This design was run with modified .lib files in place of the original ASAP7 PDK's. Gate delays, capacitances and power were changed (see the excerpt below), so these are not the results of the original ASAP7. The PDK's .lef, .gds and wire RC files are unchanged.

$ cat config.mk
export PLATFORM = asap7
export DESIGN_NAME = tw_gen
export DESIGN_NICKNAME = d
export VERILOG_FILES = /design/src/rtl/tw_gen.sv
export SDC_FILE = /design/constraint.sdc
export NUM_CORES = 1
export LEC_CHECK = 0
export BC_NLDM_LIB_FILES = /design/modified/asap7sc7p5t_AO_RVT_FF_nldm_211120.lib /design/modified/asap7sc7p5t_INVBUF_RVT_FF_nldm_220122.lib /design/modified/asap7sc7p5t_OA_RVT_FF_nldm_211120.lib /design/modified/asap7sc7p5t_SIMPLE_RVT_FF_nldm_211120.lib /design/modified/asap7sc7p5t_SEQ_RVT_FF_nldm_220123.lib
export BUFFER_PORTS_ARGS = -buffer_cell BUFx2_ASAP7_75t_R
export CAP_MARGIN = 30
export CORE_ASPECT_RATIO = 1.2
export CORE_MARGIN = 0.75
export CORE_UTILIZATION = 50
export CORNER = BC
export CTS_CLUSTER_SIZE = 40
export DETAILED_ROUTE_END_ITERATION = 8
export GPL_TIMING_DRIVEN = 0
export PLACE_DENSITY = 0.82
export SETUP_SLACK_MARGIN = 10.0
export SLEW_MARGIN = 20
export SYNTH_ARGS = -nofsm -noshare
export SYNTH_HDL_FRONTEND = slang
export SYNTH_SLANG_ARGS = --single-unit
$ cat constraint.sdc
# times in ps, capacitances in fF
create_clock -name clk -period 425 [get_ports clk]
set_clock_uncertainty 15 [all_clocks]
set_input_delay 85 -clock clk [delete_from_list [all_inputs] [get_ports clk]]
set_output_delay 85 -clock clk [all_outputs]
set_load 2 [all_outputs]
$ cat src/rtl/tw_gen.sv
// tw_gen: streaming radix-2 DIF twiddle generator built on a quarter-wave cosine ROM.
// Emits the N/2 twiddles W_N^m of one stage in butterfly order, optionally conjugated.
module tw_gen #(
    parameter  int LOG2N = 4,
    parameter  int TW_W  = 12,
    localparam int SW    = $clog2(LOG2N)
) (
    input  logic                   clk,
    input  logic                   rst,
    input  logic                   start,
    input  logic [SW-1:0]          stage,
    input  logic                   inv,
    output logic                   busy,
    output logic                   out_valid,
    input  logic                   out_ready,
    output logic                   out_last,
    output logic [LOG2N-2:0]       out_idx,
    output logic signed [TW_W-1:0] twiddle_re,
    output logic signed [TW_W-1:0] twiddle_im
);
    localparam int MW = LOG2N - 1;
    localparam int N = 1 << LOG2N;
    localparam int Q = N / 4;
    localparam logic [MW-1:0] QM = MW'(Q);
    localparam real PI = 3.14159265358979323846;
    localparam logic [1:0] IDLE = 2'd0, RUN = 2'd1, DRAIN = 2'd2;

    function automatic logic [(Q+1)*TW_W-1:0] rom_init();
        logic [(Q+1)*TW_W-1:0] r;
        real a;
        r = '0;
        a = real'((1 << (TW_W - 1)) - 1);
        for (int k = 0; k <= Q; k++)
            r[k*TW_W +: TW_W] = TW_W'($rtoi(a * $cos(2.0 * PI * real'(k) / real'(N)) + 0.5));
        return r;
    endfunction

    localparam logic [(Q+1)*TW_W-1:0] ROM = rom_init();

    function automatic logic [TW_W-1:0] rom_rd(input logic [MW-1:0] a);
        return ROM[int'(a)*TW_W +: TW_W];
    endfunction

    logic [1:0]    state;
    logic          rst_q, inv_q, en, accept, issue;
    logic [SW-1:0] s_q;
    logic [MW-1:0] cnt, sh, mi, ar, ai;
    logic          v1, l1, nr1, ni1, v2, l2, nr2, ni2;
    logic [MW-1:0] m1, ar1, ai1, m2;
    logic [TW_W-1:0] cr2, ci2;

    assign en = ~(out_valid & ~out_ready);
    assign busy = state != IDLE;
    assign accept = rst_q & start & ~busy;
    assign issue = accept | ((state == RUN) & en);
    assign sh = cnt << s_q;

    // index 0 always maps to m=0, so it is issued straight from the accept cycle
    always_comb begin
        mi = accept ? '0 : sh;
        ar = (mi > QM) ? '0 - mi : mi;
        ai = (mi > QM) ? mi - QM : QM - mi;
    end

    always_ff @(posedge clk or negedge rst)
        if (!rst) rst_q <= 1'b0;
        else rst_q <= 1'b1;

    always_ff @(posedge clk or negedge rst) begin
        if (!rst) begin
            state <= IDLE;
            cnt <= '0;
            s_q <= '0;
            inv_q <= 1'b0;
        end else if (accept) begin
            state <= RUN;
            cnt <= MW'(1);
            s_q <= (int'(stage) >= LOG2N) ? SW'(LOG2N - 1) : stage;
            inv_q <= inv;
        end else if (state == RUN && en) begin
            cnt <= cnt + 1'b1;
            if (&cnt) state <= DRAIN;
        end else if (state == DRAIN && out_valid && out_ready && out_last) begin
            state <= IDLE;
        end
    end

    always_ff @(posedge clk or negedge rst) begin
        if (!rst) begin
            {v1, l1, nr1, ni1, v2, l2, nr2, ni2} <= '0;
            {m1, ar1, ai1, m2, cr2, ci2} <= '0;
            out_valid <= 1'b0;
            out_last <= 1'b0;
            out_idx <= '0;
            twiddle_re <= '0;
            twiddle_im <= '0;
        end else if (en) begin
            v1 <= issue;
            l1 <= (state == RUN) & (&cnt);
            m1 <= mi;
            ar1 <= ar;
            ai1 <= ai;
            nr1 <= mi > QM;
            ni1 <= ~(accept ? inv : inv_q);
            v2 <= v1;
            l2 <= l1;
            m2 <= m1;
            nr2 <= nr1;
            ni2 <= ni1;
            cr2 <= rom_rd(ar1);
            ci2 <= rom_rd(ai1);
            out_valid <= v2;
            out_last <= l2;
            out_idx <= m2;
            twiddle_re <= nr2 ? -cr2 : cr2;
            twiddle_im <= ni2 ? -ci2 : ci2;
        end
    end
endmodule

$ cat asap7_excerpts/config.mk
# Excerpt of asap7/config.mk
# A value set with ?= is a default, which the design's own settings replace.
export DONT_USE_CELLS          = *x1p*_ASAP7* *xp*_ASAP7*
export DONT_USE_CELLS          += SDF* ICG*
export IO_PLACER_H             ?= M4
export IO_PLACER_V             ?= M5
export MIN_ROUTING_LAYER       ?= M2
export MIN_CLK_ROUTING_LAYER   ?= M4
export MAX_ROUTING_LAYER       ?= M7
$ cat asap7_excerpts/tech.lef
# Excerpt of asap7/lef/asap7_tech_1x_201209.lef
LAYER M2
  TYPE ROUTING ;
  DIRECTION HORIZONTAL ;
  WIDTH 0.018 ;
  PITCH 0.045 0.036 ;
END M2
LAYER M3
  TYPE ROUTING ;
  DIRECTION VERTICAL ;
  PITCH 0.036 ;
  WIDTH 0.018 ;
END M3
LAYER M4
  TYPE ROUTING ;
  DIRECTION HORIZONTAL ;
  PITCH 0.048 ;
  WIDTH 0.024 ;
END M4
LAYER M5
  TYPE ROUTING ;
  DIRECTION VERTICAL ;
  PITCH 0.048 ;
  WIDTH 0.024 ;
END M5
LAYER M6
  TYPE ROUTING ;
  DIRECTION HORIZONTAL ;
  PITCH 0.064 ;
  WIDTH 0.032 ;
END M6
LAYER M7
  TYPE ROUTING ;
  DIRECTION VERTICAL ;
  PITCH 0.064 ;
  WIDTH 0.032 ;
  TYPE ROUTING ;
  DIRECTION VERTICAL ;
END M7
# Excerpt of asap7/lef/asap7sc7p5t_28_R_1x_220121a.lef
SITE asap7sc7p5t
  CLASS CORE ;
  SIZE 0.054 BY 0.270 ;
END asap7sc7p5t
$ cat asap7_excerpts/setRC.tcl
# Excerpt of asap7/setRC.tcl
# Resistance in kohm and capacitance in fF, per um of wire. Final timing uses extracted values instead.
set_layer_rc -layer M2 -resistance 4.62311E-02 -capacitance 1.84542E-01
set_layer_rc -layer M3 -resistance 3.63251E-02 -capacitance 1.53955E-01
set_layer_rc -layer M4 -resistance 2.03083E-02 -capacitance 1.89434E-01
set_layer_rc -layer M5 -resistance 1.93005E-02 -capacitance 1.71593E-01
set_layer_rc -layer M6 -resistance 1.18619E-02 -capacitance 1.76146E-01
set_layer_rc -layer M7 -resistance 1.25311E-02 -capacitance 1.47030E-01
set_wire_rc -signal -resistance 3.23151E-02 -capacitance 1.73323E-01
set_wire_rc -clock -resistance 5.13971E-02 -capacitance 1.44549E-01
$ cat asap7_excerpts/modified/cells.lib
/* modified .lib (not the original values) */
/* Excerpt of the modified library that the flow read. It holds, for a selection of cell families,
   the type with the most instances after synthesis. Some cells of the worst setup path after
   synthesis are included. Delay tables are given for some arcs of that path, cut to the rows and
   columns near its slews and loads. Of an arc's conditions, only those that set its delay on the
   path are kept. The other tables are samples, cut to their first index points. Units and nominal
   conditions, the same in each file, are given once. Everything else is left out. */
/* /design/modified/asap7sc7p5t_AO_RVT_FF_nldm_211120.lib (modified) */
library (asap7sc7p5t_AO_RVT_FF_nldm_211120) {
  delay_model : table_lookup;
  capacitive_load_unit (1,ff);
  leakage_power_unit : "1pW";
  time_unit : "1ps";
  voltage_unit : "1V";
  input_threshold_pct_fall : 50;
  input_threshold_pct_rise : 50;
  nom_voltage : 0.77;
  output_threshold_pct_fall : 50;
  output_threshold_pct_rise : 50;
  slew_lower_threshold_pct_fall : 10;
  slew_lower_threshold_pct_rise : 10;
  slew_upper_threshold_pct_fall : 90;
  slew_upper_threshold_pct_rise : 90;
  lu_table_template (delay_template_7x7_x1) {
    variable_1 : input_net_transition;
    variable_2 : total_output_net_capacitance;
  }
  power_lut_template (power_template_7x7_x1) {
    variable_1 : input_transition_time;
    variable_2 : total_output_net_capacitance;
  }
  cell (AO21x1_ASAP7_75t_R) {
    area : 0.08748;
    leakage_power () {
      value : 76.274;
    }
    pin (Y) {
      direction : output;
      function : "(A1 * A2) + (B)";
      timing () {
        related_pin : "A1";
        timing_sense : positive_unate;
        timing_type : combinational;
        cell_rise (delay_template_7x7_x1) {
          index_1 ("5, 10, 20");
          index_2 ("0.72, 1.44, 2.88");
          values ( \
            "14.6435, 17.345, 22.1836", \
            "15.6862, 18.392, 23.2243", \
            "17.4126, 20.1679, 25.0515" \
          );
        }
      }
      internal_power () {
        related_pin : "B";
        when : "(!A1 * !A2)";
        rise_power (power_template_7x7_x1) {
          index_1 ("5, 10");
          index_2 ("0.72, 1.44, 2.88");
          values ( \
            "0.140756, 0.147378, 0.153121", \
            "0.133998, 0.139447, 0.14539" \
          );
        }
      }
    }
    pin (A1) {
      direction : input;
      capacitance : 0.539407;
      rise_capacitance : 0.539407;
      fall_capacitance : 0.532089;
    }
    pin (A2) {
      direction : input;
      capacitance : 0.551731;
      rise_capacitance : 0.551731;
      fall_capacitance : 0.551581;
    }
    pin (B) {
      direction : input;
      capacitance : 0.551983;
      rise_capacitance : 0.545332;
      fall_capacitance : 0.551983;
    }
  }
}
/* /design/modified/asap7sc7p5t_INVBUF_RVT_FF_nldm_220122.lib (modified) */
library (asap7sc7p5t_INVBUF_RVT_FF_nldm_211120) {
  lu_table_template (delay_template_7x7_x1) {
    variable_1 : input_net_transition;
    variable_2 : total_output_net_capacitance;
  }
  power_lut_template (power_template_7x7_x1) {
    variable_1 : input_transition_time;
    variable_2 : total_output_net_capacitance;
  }
  cell (BUFx2_ASAP7_75t_R) {
    area : 0.0729;
    leakage_power () {
      value : 52.1872;
    }
    pin (Y) {
      direction : output;
      function : "A";
      timing () {
        related_pin : "A";
        timing_sense : positive_unate;
        timing_type : combinational;
        cell_rise (delay_template_7x7_x1) {
          index_1 ("5, 10, 20");
          index_2 ("1.44, 2.88");
          values ( \
            "15.3996, 18.175", \
            "17.25, 20.0183", \
            "20.5292, 23.2802" \
          );
        }
      }
    }
    pin (A) {
      direction : input;
      capacitance : 0.54819;
      rise_capacitance : 0.54819;
      fall_capacitance : 0.547871;
    }
  }
  cell (INVx1_ASAP7_75t_R) {
    area : 0.04374;
    leakage_power () {
      value : 16.9604;
    }
    pin (Y) {
      direction : output;
      function : "!A";
      timing () {
        related_pin : "A";
        timing_sense : negative_unate;
        timing_type : combinational;
        cell_rise (delay_template_7x7_x1) {
          index_1 ("5, 10");
          index_2 ("0.72, 1.44");
          values ( \
            "6.33211, 8.73981", \
            "8.13408, 10.7901" \
          );
        }
      }
      internal_power () {
        related_pin : "A";
        rise_power (power_template_7x7_x1) {
          index_1 ("5, 10, 20");
          index_2 ("0.72, 1.44, 2.88");
          values ( \
            "0.19202, 0.197763, 0.202475", \
            "0.184883, 0.188339, 0.191837", \
            "0.187376, 0.188726, 0.189853" \
          );
        }
      }
    }
    pin (A) {
      direction : input;
      capacitance : 0.663205;
      rise_capacitance : 0.663168;
      fall_capacitance : 0.663205;
    }
  }
}
/* /design/modified/asap7sc7p5t_OA_RVT_FF_nldm_211120.lib (modified) */
library (asap7sc7p5t_OA_RVT_FF_nldm_211120) {
  lu_table_template (delay_template_7x7_x1) {
    variable_1 : input_net_transition;
    variable_2 : total_output_net_capacitance;
  }
  cell (OA21x2_ASAP7_75t_R) {
    area : 0.10206;
    leakage_power () {
      value : 72.2197;
    }
    pin (Y) {
      direction : output;
      function : "(A1 * B) + (A2 * B)";
    }
    pin (A1) {
      direction : input;
      capacitance : 0.575072;
      rise_capacitance : 0.567412;
      fall_capacitance : 0.575072;
    }
    pin (A2) {
      direction : input;
      capacitance : 0.603096;
      rise_capacitance : 0.603096;
      fall_capacitance : 0.603032;
    }
    pin (B) {
      direction : input;
      capacitance : 0.591779;
      rise_capacitance : 0.591779;
      fall_capacitance : 0.585204;
    }
  }
  cell (OAI21x1_ASAP7_75t_R) {
    area : 0.11664;
    pin (Y) {
      direction : output;
      function : "(!A1 * !A2) + (!B)";
      timing () {
        related_pin : "B";
        timing_sense : negative_unate;
        timing_type : combinational;
        when : "(!A1 * A2)";
        cell_rise (delay_template_7x7_x1) {
          index_1 ("5, 10, 20");
          index_2 ("0.72, 1.44");
          values ( \
            "7.40509, 9.09241", \
            "9.46339, 11.6071", \
            "12.3151, 15.2309" \
          );
        }
      }
    }
    pin (A1) {
      direction : input;
      capacitance : 1.15247;
      rise_capacitance : 1.15247;
      fall_capacitance : 1.13918;
    }
    pin (A2) {
      direction : input;
      capacitance : 1.0034;
      rise_capacitance : 1.00218;
      fall_capacitance : 1.0034;
    }
    pin (B) {
      direction : input;
      capacitance : 1.28237;
      rise_capacitance : 1.28179;
      fall_capacitance : 1.28237;
    }
  }
}
/* /design/modified/asap7sc7p5t_SIMPLE_RVT_FF_nldm_211120.lib (modified) */
library (asap7sc7p5t_SIMPLE_RVT_FF_nldm_250407) {
  lu_table_template (delay_template_7x7) {
    variable_1 : input_net_transition;
    variable_2 : total_output_net_capacitance;
  }
  cell (AND3x1_ASAP7_75t_R) {
    area : 0.08748;
    cell_leakage_power : 37.3997;
    leakage_power () {
      value : 37.3997;
    }
    pin (Y) {
      direction : output;
      function : "(A * B * C)";
      timing () {
        related_pin : "A";
        timing_sense : positive_unate;
        timing_type : combinational;
        cell_rise (delay_template_7x7) {
          index_1 ("5, 10");
          index_2 ("0.72, 1.44");
          values ( \
            "25.8154, 30.011", \
            "27.8734, 32.0458" \
          );
        }
      }
    }
    pin (A) {
      direction : input;
      capacitance : 0.757854;
      rise_capacitance : 0.75681;
      fall_capacitance : 0.757854;
    }
    pin (B) {
      direction : input;
      capacitance : 0.710439;
      rise_capacitance : 0.710439;
      fall_capacitance : 0.69748;
    }
    pin (C) {
      direction : input;
      capacitance : 0.748684;
      rise_capacitance : 0.748684;
      fall_capacitance : 0.734834;
    }
  }
  cell (NAND2x1_ASAP7_75t_R) {
    area : 0.08748;
    cell_leakage_power : 41.623;
    leakage_power () {
      value : 41.623;
    }
    pin (Y) {
      direction : output;
      function : "(!A) + (!B)";
      timing () {
        related_pin : "A";
        timing_sense : negative_unate;
        timing_type : combinational;
        cell_rise (delay_template_7x7) {
          index_1 ("5, 10");
          index_2 ("0.72, 1.44, 2.88");
          values ( \
            "10.7794, 13.5625, 18.9725", \
            "13.0576, 15.8574, 21.3043" \
          );
        }
      }
    }
    pin (A) {
      direction : input;
      capacitance : 1.12214;
      rise_capacitance : 1.12214;
      fall_capacitance : 1.08712;
    }
    pin (B) {
      direction : input;
      capacitance : 1.12377;
      rise_capacitance : 1.1221;
      fall_capacitance : 1.12377;
    }
  }
  cell (NOR2x1_ASAP7_75t_R) {
    area : 0.08748;
    cell_leakage_power : 44.9554;
    leakage_power () {
      value : 44.9554;
    }
    pin (Y) {
      direction : output;
      function : "(!A * !B)";
    }
    pin (A) {
      direction : input;
      capacitance : 1.20928;
      rise_capacitance : 1.16855;
      fall_capacitance : 1.20928;
    }
    pin (B) {
      direction : input;
      capacitance : 1.22565;
      rise_capacitance : 1.22565;
      fall_capacitance : 1.22348;
    }
  }
  cell (NOR2x2_ASAP7_75t_R) {
    area : 0.1458;
    pin (Y) {
      direction : output;
      function : "(!A * !B)";
      timing () {
        related_pin : "A";
        timing_sense : negative_unate;
        timing_type : combinational;
        cell_fall (delay_template_7x7) {
          index_1 ("40, 80, 160");
          index_2 ("2.88, 5.76");
          values ( \
            "23.8681, 30.9946", \
            "31.0294, 40.4071", \
            "40.7416, 52.9509" \
          );
        }
      }
    }
    pin (A) {
      direction : input;
      capacitance : 2.34022;
      rise_capacitance : 2.26305;
      fall_capacitance : 2.34022;
    }
    pin (B) {
      direction : input;
      capacitance : 2.4715;
      rise_capacitance : 2.4715;
      fall_capacitance : 2.46682;
    }
  }
  cell (OR3x1_ASAP7_75t_R) {
    area : 0.08748;
    cell_leakage_power : 50.2366;
    leakage_power () {
      value : 50.2366;
    }
    pin (Y) {
      direction : output;
      function : "(A) + (B) + (C)";
    }
    pin (A) {
      direction : input;
      capacitance : 0.588326;
      rise_capacitance : 0.588326;
      fall_capacitance : 0.58722;
    }
    pin (B) {
      direction : input;
      capacitance : 0.551868;
      rise_capacitance : 0.541314;
      fall_capacitance : 0.551868;
    }
    pin (C) {
      direction : input;
      capacitance : 0.581641;
      rise_capacitance : 0.569847;
      fall_capacitance : 0.581641;
    }
  }
  cell (OR3x2_ASAP7_75t_R) {
    area : 0.10206;
    pin (Y) {
      direction : output;
      function : "(A) + (B) + (C)";
      timing () {
        related_pin : "C";
        timing_sense : positive_unate;
        timing_type : combinational;
        cell_fall (delay_template_7x7) {
          index_1 ("40, 80");
          index_2 ("1.44, 2.88");
          values ( \
            "58.4573, 64.2615", \
            "67.4589, 73.4286" \
          );
        }
      }
    }
    pin (A) {
      direction : input;
      capacitance : 0.589114;
      rise_capacitance : 0.589114;
      fall_capacitance : 0.588182;
    }
    pin (B) {
      direction : input;
      capacitance : 0.551821;
      rise_capacitance : 0.541163;
      fall_capacitance : 0.551821;
    }
    pin (C) {
      direction : input;
      capacitance : 0.579067;
      rise_capacitance : 0.567331;
      fall_capacitance : 0.579067;
    }
  }
  cell (TIEHIx1_ASAP7_75t_R) {
    area : 0.04374;
    cell_leakage_power : 0.78701;
    leakage_power () {
      value : 0.78701;
    }
    pin (H) {
      direction : output;
      function : "1";
    }
  }
  cell (XNOR2x2_ASAP7_75t_R) {
    area : 0.16038;
    cell_leakage_power : 89.5317;
    leakage_power () {
      value : 89.5317;
    }
    pin (Y) {
      direction : output;
      function : "(A * B) + (!A * !B)";
      timing () {
        related_pin : "A";
        timing_sense : non_unate;
        timing_type : combinational;
        cell_rise (delay_template_7x7) {
          index_1 ("5, 10");
          index_2 ("1.44, 2.88, 5.76");
          values ( \
            "42.0927, 46.6955, 54.9592", \
            "44.4381, 49.0519, 57.3073" \
          );
        }
      }
    }
    pin (A) {
      direction : input;
      capacitance : 0.963194;
      rise_capacitance : 0.957489;
      fall_capacitance : 0.963194;
    }
    pin (B) {
      direction : input;
      capacitance : 0.902763;
      rise_capacitance : 0.902763;
      fall_capacitance : 0.817213;
    }
  }
}
/* /design/modified/asap7sc7p5t_SEQ_RVT_FF_nldm_220123.lib (modified) */
library (asap7sc7p5t_SEQ_RVT_FF_nldm_220123) {
  lu_table_template (delay_template_7x7) {
    variable_1 : input_net_transition;
    variable_2 : total_output_net_capacitance;
  }
  power_lut_template (passive_power_template_7x1) {
    variable_1 : input_transition_time;
  }
  cell (DFFASRHQNx1_ASAP7_75t_R) {
    area : 0.37908;
    leakage_power () {
      value : 150.63;
    }
    pin (QN) {
      direction : output;
      function : "IQN";
      timing () {
        related_pin : "CLK";
        timing_sense : non_unate;
        timing_type : rising_edge;
        cell_rise (delay_template_7x7) {
          index_1 ("5, 10");
          index_2 ("2.88, 5.76");
          values ( \
            "78.7192, 95.1718", \
            "81.3168, 97.766" \
          );
        }
      }
    }
    pin (CLK) {
      direction : input;
      capacitance : 0.548436;
      rise_capacitance : 0.548436;
      fall_capacitance : 0.548224;
      internal_power () {
        when : "(!D * !RESETN * !SETN * !QN)";
        rise_power (passive_power_template_7x1) {
          index_1 ("5, 10, 20");
          values ( \
            "0.311085, 0.306584, 0.302224" \
          );
        }
      }
    }
    pin (D) {
      direction : input;
      capacitance : 0.679538;
      rise_capacitance : 0.679538;
      fall_capacitance : 0.676357;
    }
    pin (RESETN) {
      direction : input;
      capacitance : 0.875171;
      rise_capacitance : 0.875171;
      fall_capacitance : 0.87233;
    }
    pin (SETN) {
      direction : input;
      capacitance : 1.26926;
      rise_capacitance : 1.2667;
      fall_capacitance : 1.26926;
    }
    ff (IQN,IQNN) {
      clear : "!SETN";
      clocked_on : "CLK";
      next_state : "!D";
      preset : "!RESETN";
    }
  }
}
The following results are with the modified .lib, not the original.
Use of the excerpt's cells after synthesis
Instances and area
  DFFASRHQNx1: count 72, total area 27.294 um^2
  INVx1: count 63, total area 2.756 um^2
  AO21x1: count 44, total area 3.849 um^2
  OA21x2: count 24, total area 2.449 um^2
  BUFx2: count 23, total area 1.677 um^2
  AND3x1: count 22, total area 1.925 um^2
  NAND2x1: count 22, total area 1.925 um^2
  XNOR2x2: count 11, total area 1.764 um^2
  OR3x1: count 10, total area 0.875 um^2
  OAI21x1: count 8, total area 0.933 um^2
  NOR2x1: count 2, total area 0.175 um^2
  NOR2x2: count 1, total area 0.146 um^2
  OR3x2: count 1, total area 0.102 um^2
  TIEHIx1: count 1, total area 0.044 um^2
  other types (11): count 53, total area 5.584 um^2
  all cells: count 357, total area 51.497 um^2

Worst setup path after synthesis, arc by arc
No wires, ideal clock.
Start of the path
  path kind: reg-to-reg
  clock arrival at the launching flip-flop: 0.0 ps
Arcs
  DFFASRHQNx1: timing arc CLK->QN, edges rise->rise, slew at the input 0.0 ps, fanout 3, output load 3.43 fF, cell delay 79.3 ps, arrival at the output 79.3 ps
  NOR2x2: timing arc A->Y, edges rise->fall, slew at the input 52.0 ps, fanout 10, output load 5.68 fF, cell delay 33.6 ps, arrival at the output 112.9 ps
  OR3x1: timing arc C->Y, edges fall->fall, slew at the input 39.4 ps, fanout 4, output load 3.13 fF, cell delay 63.4 ps, arrival at the output 176.2 ps
  OR3x2: timing arc C->Y, edges fall->fall, slew at the input 40.8 ps, fanout 3, output load 2.82 fF, cell delay 64.2 ps, arrival at the output 240.4 ps
  OR2x6: timing arc B->Y, edges fall->fall, slew at the input 28.6 ps, fanout 4, output load 3.81 fF, cell delay 47.2 ps, arrival at the output 287.6 ps
  OAI21x1: timing arc B->Y, edges fall->rise, slew at the input 19.8 ps, fanout 1, output load 0.68 fF, cell delay 12.1 ps, arrival at the output 299.7 ps
At the end point
  data arrival time: 299.7 ps
  data required time: 380.1 ps
  slack: 80.3 ps

The following results are with the modified .lib, not the original.
==> results.json <==
{
  "ys_seq_elements": 72,
  "cts_tree": "done",
  "worstReg2RegEnd": "state[1]",
  "cts_setup_buffers": 0,
  "reg2reg_depth": 5,
  "drive_gt1_frac": 0.299,
  "setup_tns_ps": 0,
  "fin_crit_sh": 0.860,
  "ant_nets": 0,
  "clk_latency_ps": 57,
  "internal_power_mw": 0.853,
  "clock-sinks": 72,
  "die_w_um": 10.8,
  "nets": 484,
  "p_total_mw": 1.38,
  "syn_to_final_growth_pct": 19.4,
  "critPathRequiredTime_ps": 445,
  "grt_overflow": 0,
  "htreeDepth": 3,
  "drtPass1Iterations": 3,
  "start_util": 0.516,
  "grt_usage": 0.0860,
  "dp_slack_ps": 51.5,
  "period_minus_slack_ps": 365,
  "fp.dieH_um": 12.6,
  "relSlewSlack": 0.636,
  "synthTopCellsByArea": "DFFASRHQNx1 53%, AO21x1 7.5%, INVx1 5.4%",
  "p_sw_mw": 0.524,
  "fillCellCount": 513,
  "yosysSeqAreaShare": 0.530,
  "final_cells": 562,
  "post-route-util": 0.617,
  "arrival_ps": 385,
  "worstSetupStartpointType": "register",
  "worst_slew_pin_slew_ps": 117,
  "drc_errors": 0,
  "setup_viol": 0,
  "leakagePower_nw": 19.3,
  "max_cap_violations": 0,
  "rows": 40,
  "cp_max_fo": 10,
  "vias_per_cell": 5.96,
  "pwr-share-clk": 0.107,
  "pwr-share-comb": 0.526,
  "antenna_cells": 0,
  "cp-end-kind": "register",
  "synth_area_per_cell_um2": 0.144,
  "root_buffer": "BUFx4",
  "cts.path.max_buffers": 2,
  "drt_wl_total_um": 879,
  "synth.largest_area_cell": "DFFASRHQNx1",
  "worstHoldPathType": "in2async",
  "drt_iter0_markers": 59,
  "vias": 3350,
  "drv_slew": 0,
  "cts_hold_buf": 0,
  "run_status": "finished, final reports clean",
  "r2r_slack_ps": 60,
  "ys_types": 25,
  "drt-wirelength-per-cell_um": 1.56,
  "syn-instance-count": 357,
  "synth.top_cell.area_share": 0.530,
  "vdd_drop_max_mv": 5.97,
  "dp_cells": 546,
  "clock.fmax_mhz": 2740,
  "core_area_um2": 99.7,
  "die_area_um2": 136,
  "clk_pin_slew_ps": 20,
  "grt_pass1_vias": 3242,
  "rsz0062_at_grt": "false",
  "p_sw_frac": 0.380,
  "netlist_area_um2": 51.5,
  "ys_warn_count": 1,
  "p_seq_frac": 0.367,
  "grt_max_degree": 38,
  "place_hpwl_um": 653,
  "power_density_nw_per_um2": 22400,
  "rr_startpoint": "out_valid",
  "port_buffers": 36,
  "critPathKind": "reg2reg",
  "cts_resized": 0,
  "grt_pass1_wl_um": 1490,
  "io_pins": 37,
  "setup_slack_ps": 59.5,
  "place.gp.congestion": 0.567,
  "hold_viol": 0,
  "cts_inserted_buffers": 9
}
[through the flow]
| stage | cell area, um2 | hold slack, ps |
|---|---|---|
| CTS | 61.5 | 8.07 |
| detailed placement | 59.9 | 48.8 |
| global route | 61.5 | 4.36 |
| global placement | 59.6 | 48.1 |
| floorplan | 54.6 | 41.3 |
| finish | 61.5 | 5.88 |
[Yosys cell counts (all sizes together)]
master	n
OR2	4
AND3	23
AND4	3
DFFASRHQN	72
BUF	23
OA211	4
OA21	24
NAND2	22
AOI21	9
NOR2	3
XNOR2	11
AND5	1
AND2	21
AO33	1
OR3	11
INV	63
AO22	5
OAI21	8
TIEHI	1
AO21	44
AO32	4
[layout make-up]
class | instances | area (um2) | share of cell area
Sequential cell | 72 | 27.3 | 0.444
Multi-Input combinational cell | 198 | 19.7 | 0.321
Tie cell | 73 | 3.19 | 0.0519
Timing Repair Buffer | 37 | 2.96 | 0.0481
Inverter | 63 | 2.76 | 0.0448
Tap cell | 80 | 2.33 | 0.0379
Buffer | 23 | 1.68 | 0.0273
Clock buffer | 13 | 1.34 | 0.0218
Clock inverter | 3 | 0.219 | 0.00356
[how the worst max path moves through the flow]
| stage | startpoint | end | slack [ps] | cells after the start |
|---|---|---|---|---|
| global route | out_valid | state[1] | 54 | 5 |
| global placement | out_ready | state[1] | 53 | 6 |
| finish | out_valid | state[1] | 60 | 5 |
| detailed placement | out_ready | state[1] | 52 | 6 |
| CTS | out_valid | state[1] | 60 | 5 |
| floorplan | out_valid | state[1] | 80 | 5 |
[kinds of logic (layout without fill, tap and decap cells)]
| kind of cell | count (synthesis) | in the layout | share of synthesized area |
|---|---|---|---|
| AO/OA/AOI/OAI | 99 | 99 | 0.195 |
| XOR/XNOR | 11 | 11 | 0.0343 |
| buffers and inverters | 86 | 139 | 0.0861 |
| flip-flops | 72 | 72 | 0.530 |
| AND/OR/NAND/NOR | 88 | 88 | 0.154 |
| other | 1 | 73 | 0.000849 |
[sequential cells by signal (all words and copies together) (netlist names), 2 cells and up]
name / count
ci2: 8
state: 2
twiddle_im: 12
ar1: 2
ai1: 2
m1: 3
twiddle_re: 12
cnt: 3
out_idx: 3
cr2: 8
m2: 3
s_q: 2
[metal layers]
metal	routed length (um)	up-vias	GRT usage
M1	-	1316	-
M2	290	1813	0.185
M3	473	183	0.183
M4	83	36	0.0190
M5	31	2	0.0335
M6	0	0	0
M7	0	-	0
[power groups by stage]
stage	registers [mW]	clock network, mW	logic (mW)
final	0.505	0.147	0.725
after detailed placement	0.513	0	0.724
after CTS	0.505	0.149	0.727
after floorplan	0.501	0	0.620
after global routing	0.513	0.156	0.761
after global placement	0.511	0	0.714
[layout by cell type, fill, tap and decap left out, drive strengths merged]
| cell | Yosys | routed |
|---|---|---|
| TIEHI | 1 | 73 |
| BUF | 23 | 73 |
| DFFASRHQN | 72 | 72 |
| INV | 63 | 66 |
| AO21 | 44 | 44 |
| OA21 | 24 | 24 |
| AND3 | 23 | 23 |
| NAND2 | 22 | 22 |
| AND2 | 21 | 21 |
| XNOR2 | 11 | 11 |
| OR3 | 11 | 11 |
| AOI21 | 9 | 9 |
| OAI21 | 8 | 8 |
| AO22 | 5 | 5 |
| OA211 | 4 | 4 |
| AO32 | 4 | 4 |
| OR2 | 4 | 4 |
| AND4 | 3 | 3 |
| NOR2 | 3 | 3 |
| AND5 | 1 | 1 |
| AO33 | 1 | 1 |
[critical path, stage by stage (launching register included)]
cell	delay, ps
DFFASRHQNx1	90
NOR2x2	40
OR3x1	69
OR3x2	67
OR2x6	48
OAI21x1	13
No activity file was read; power rests on OpenSTA's default activity.
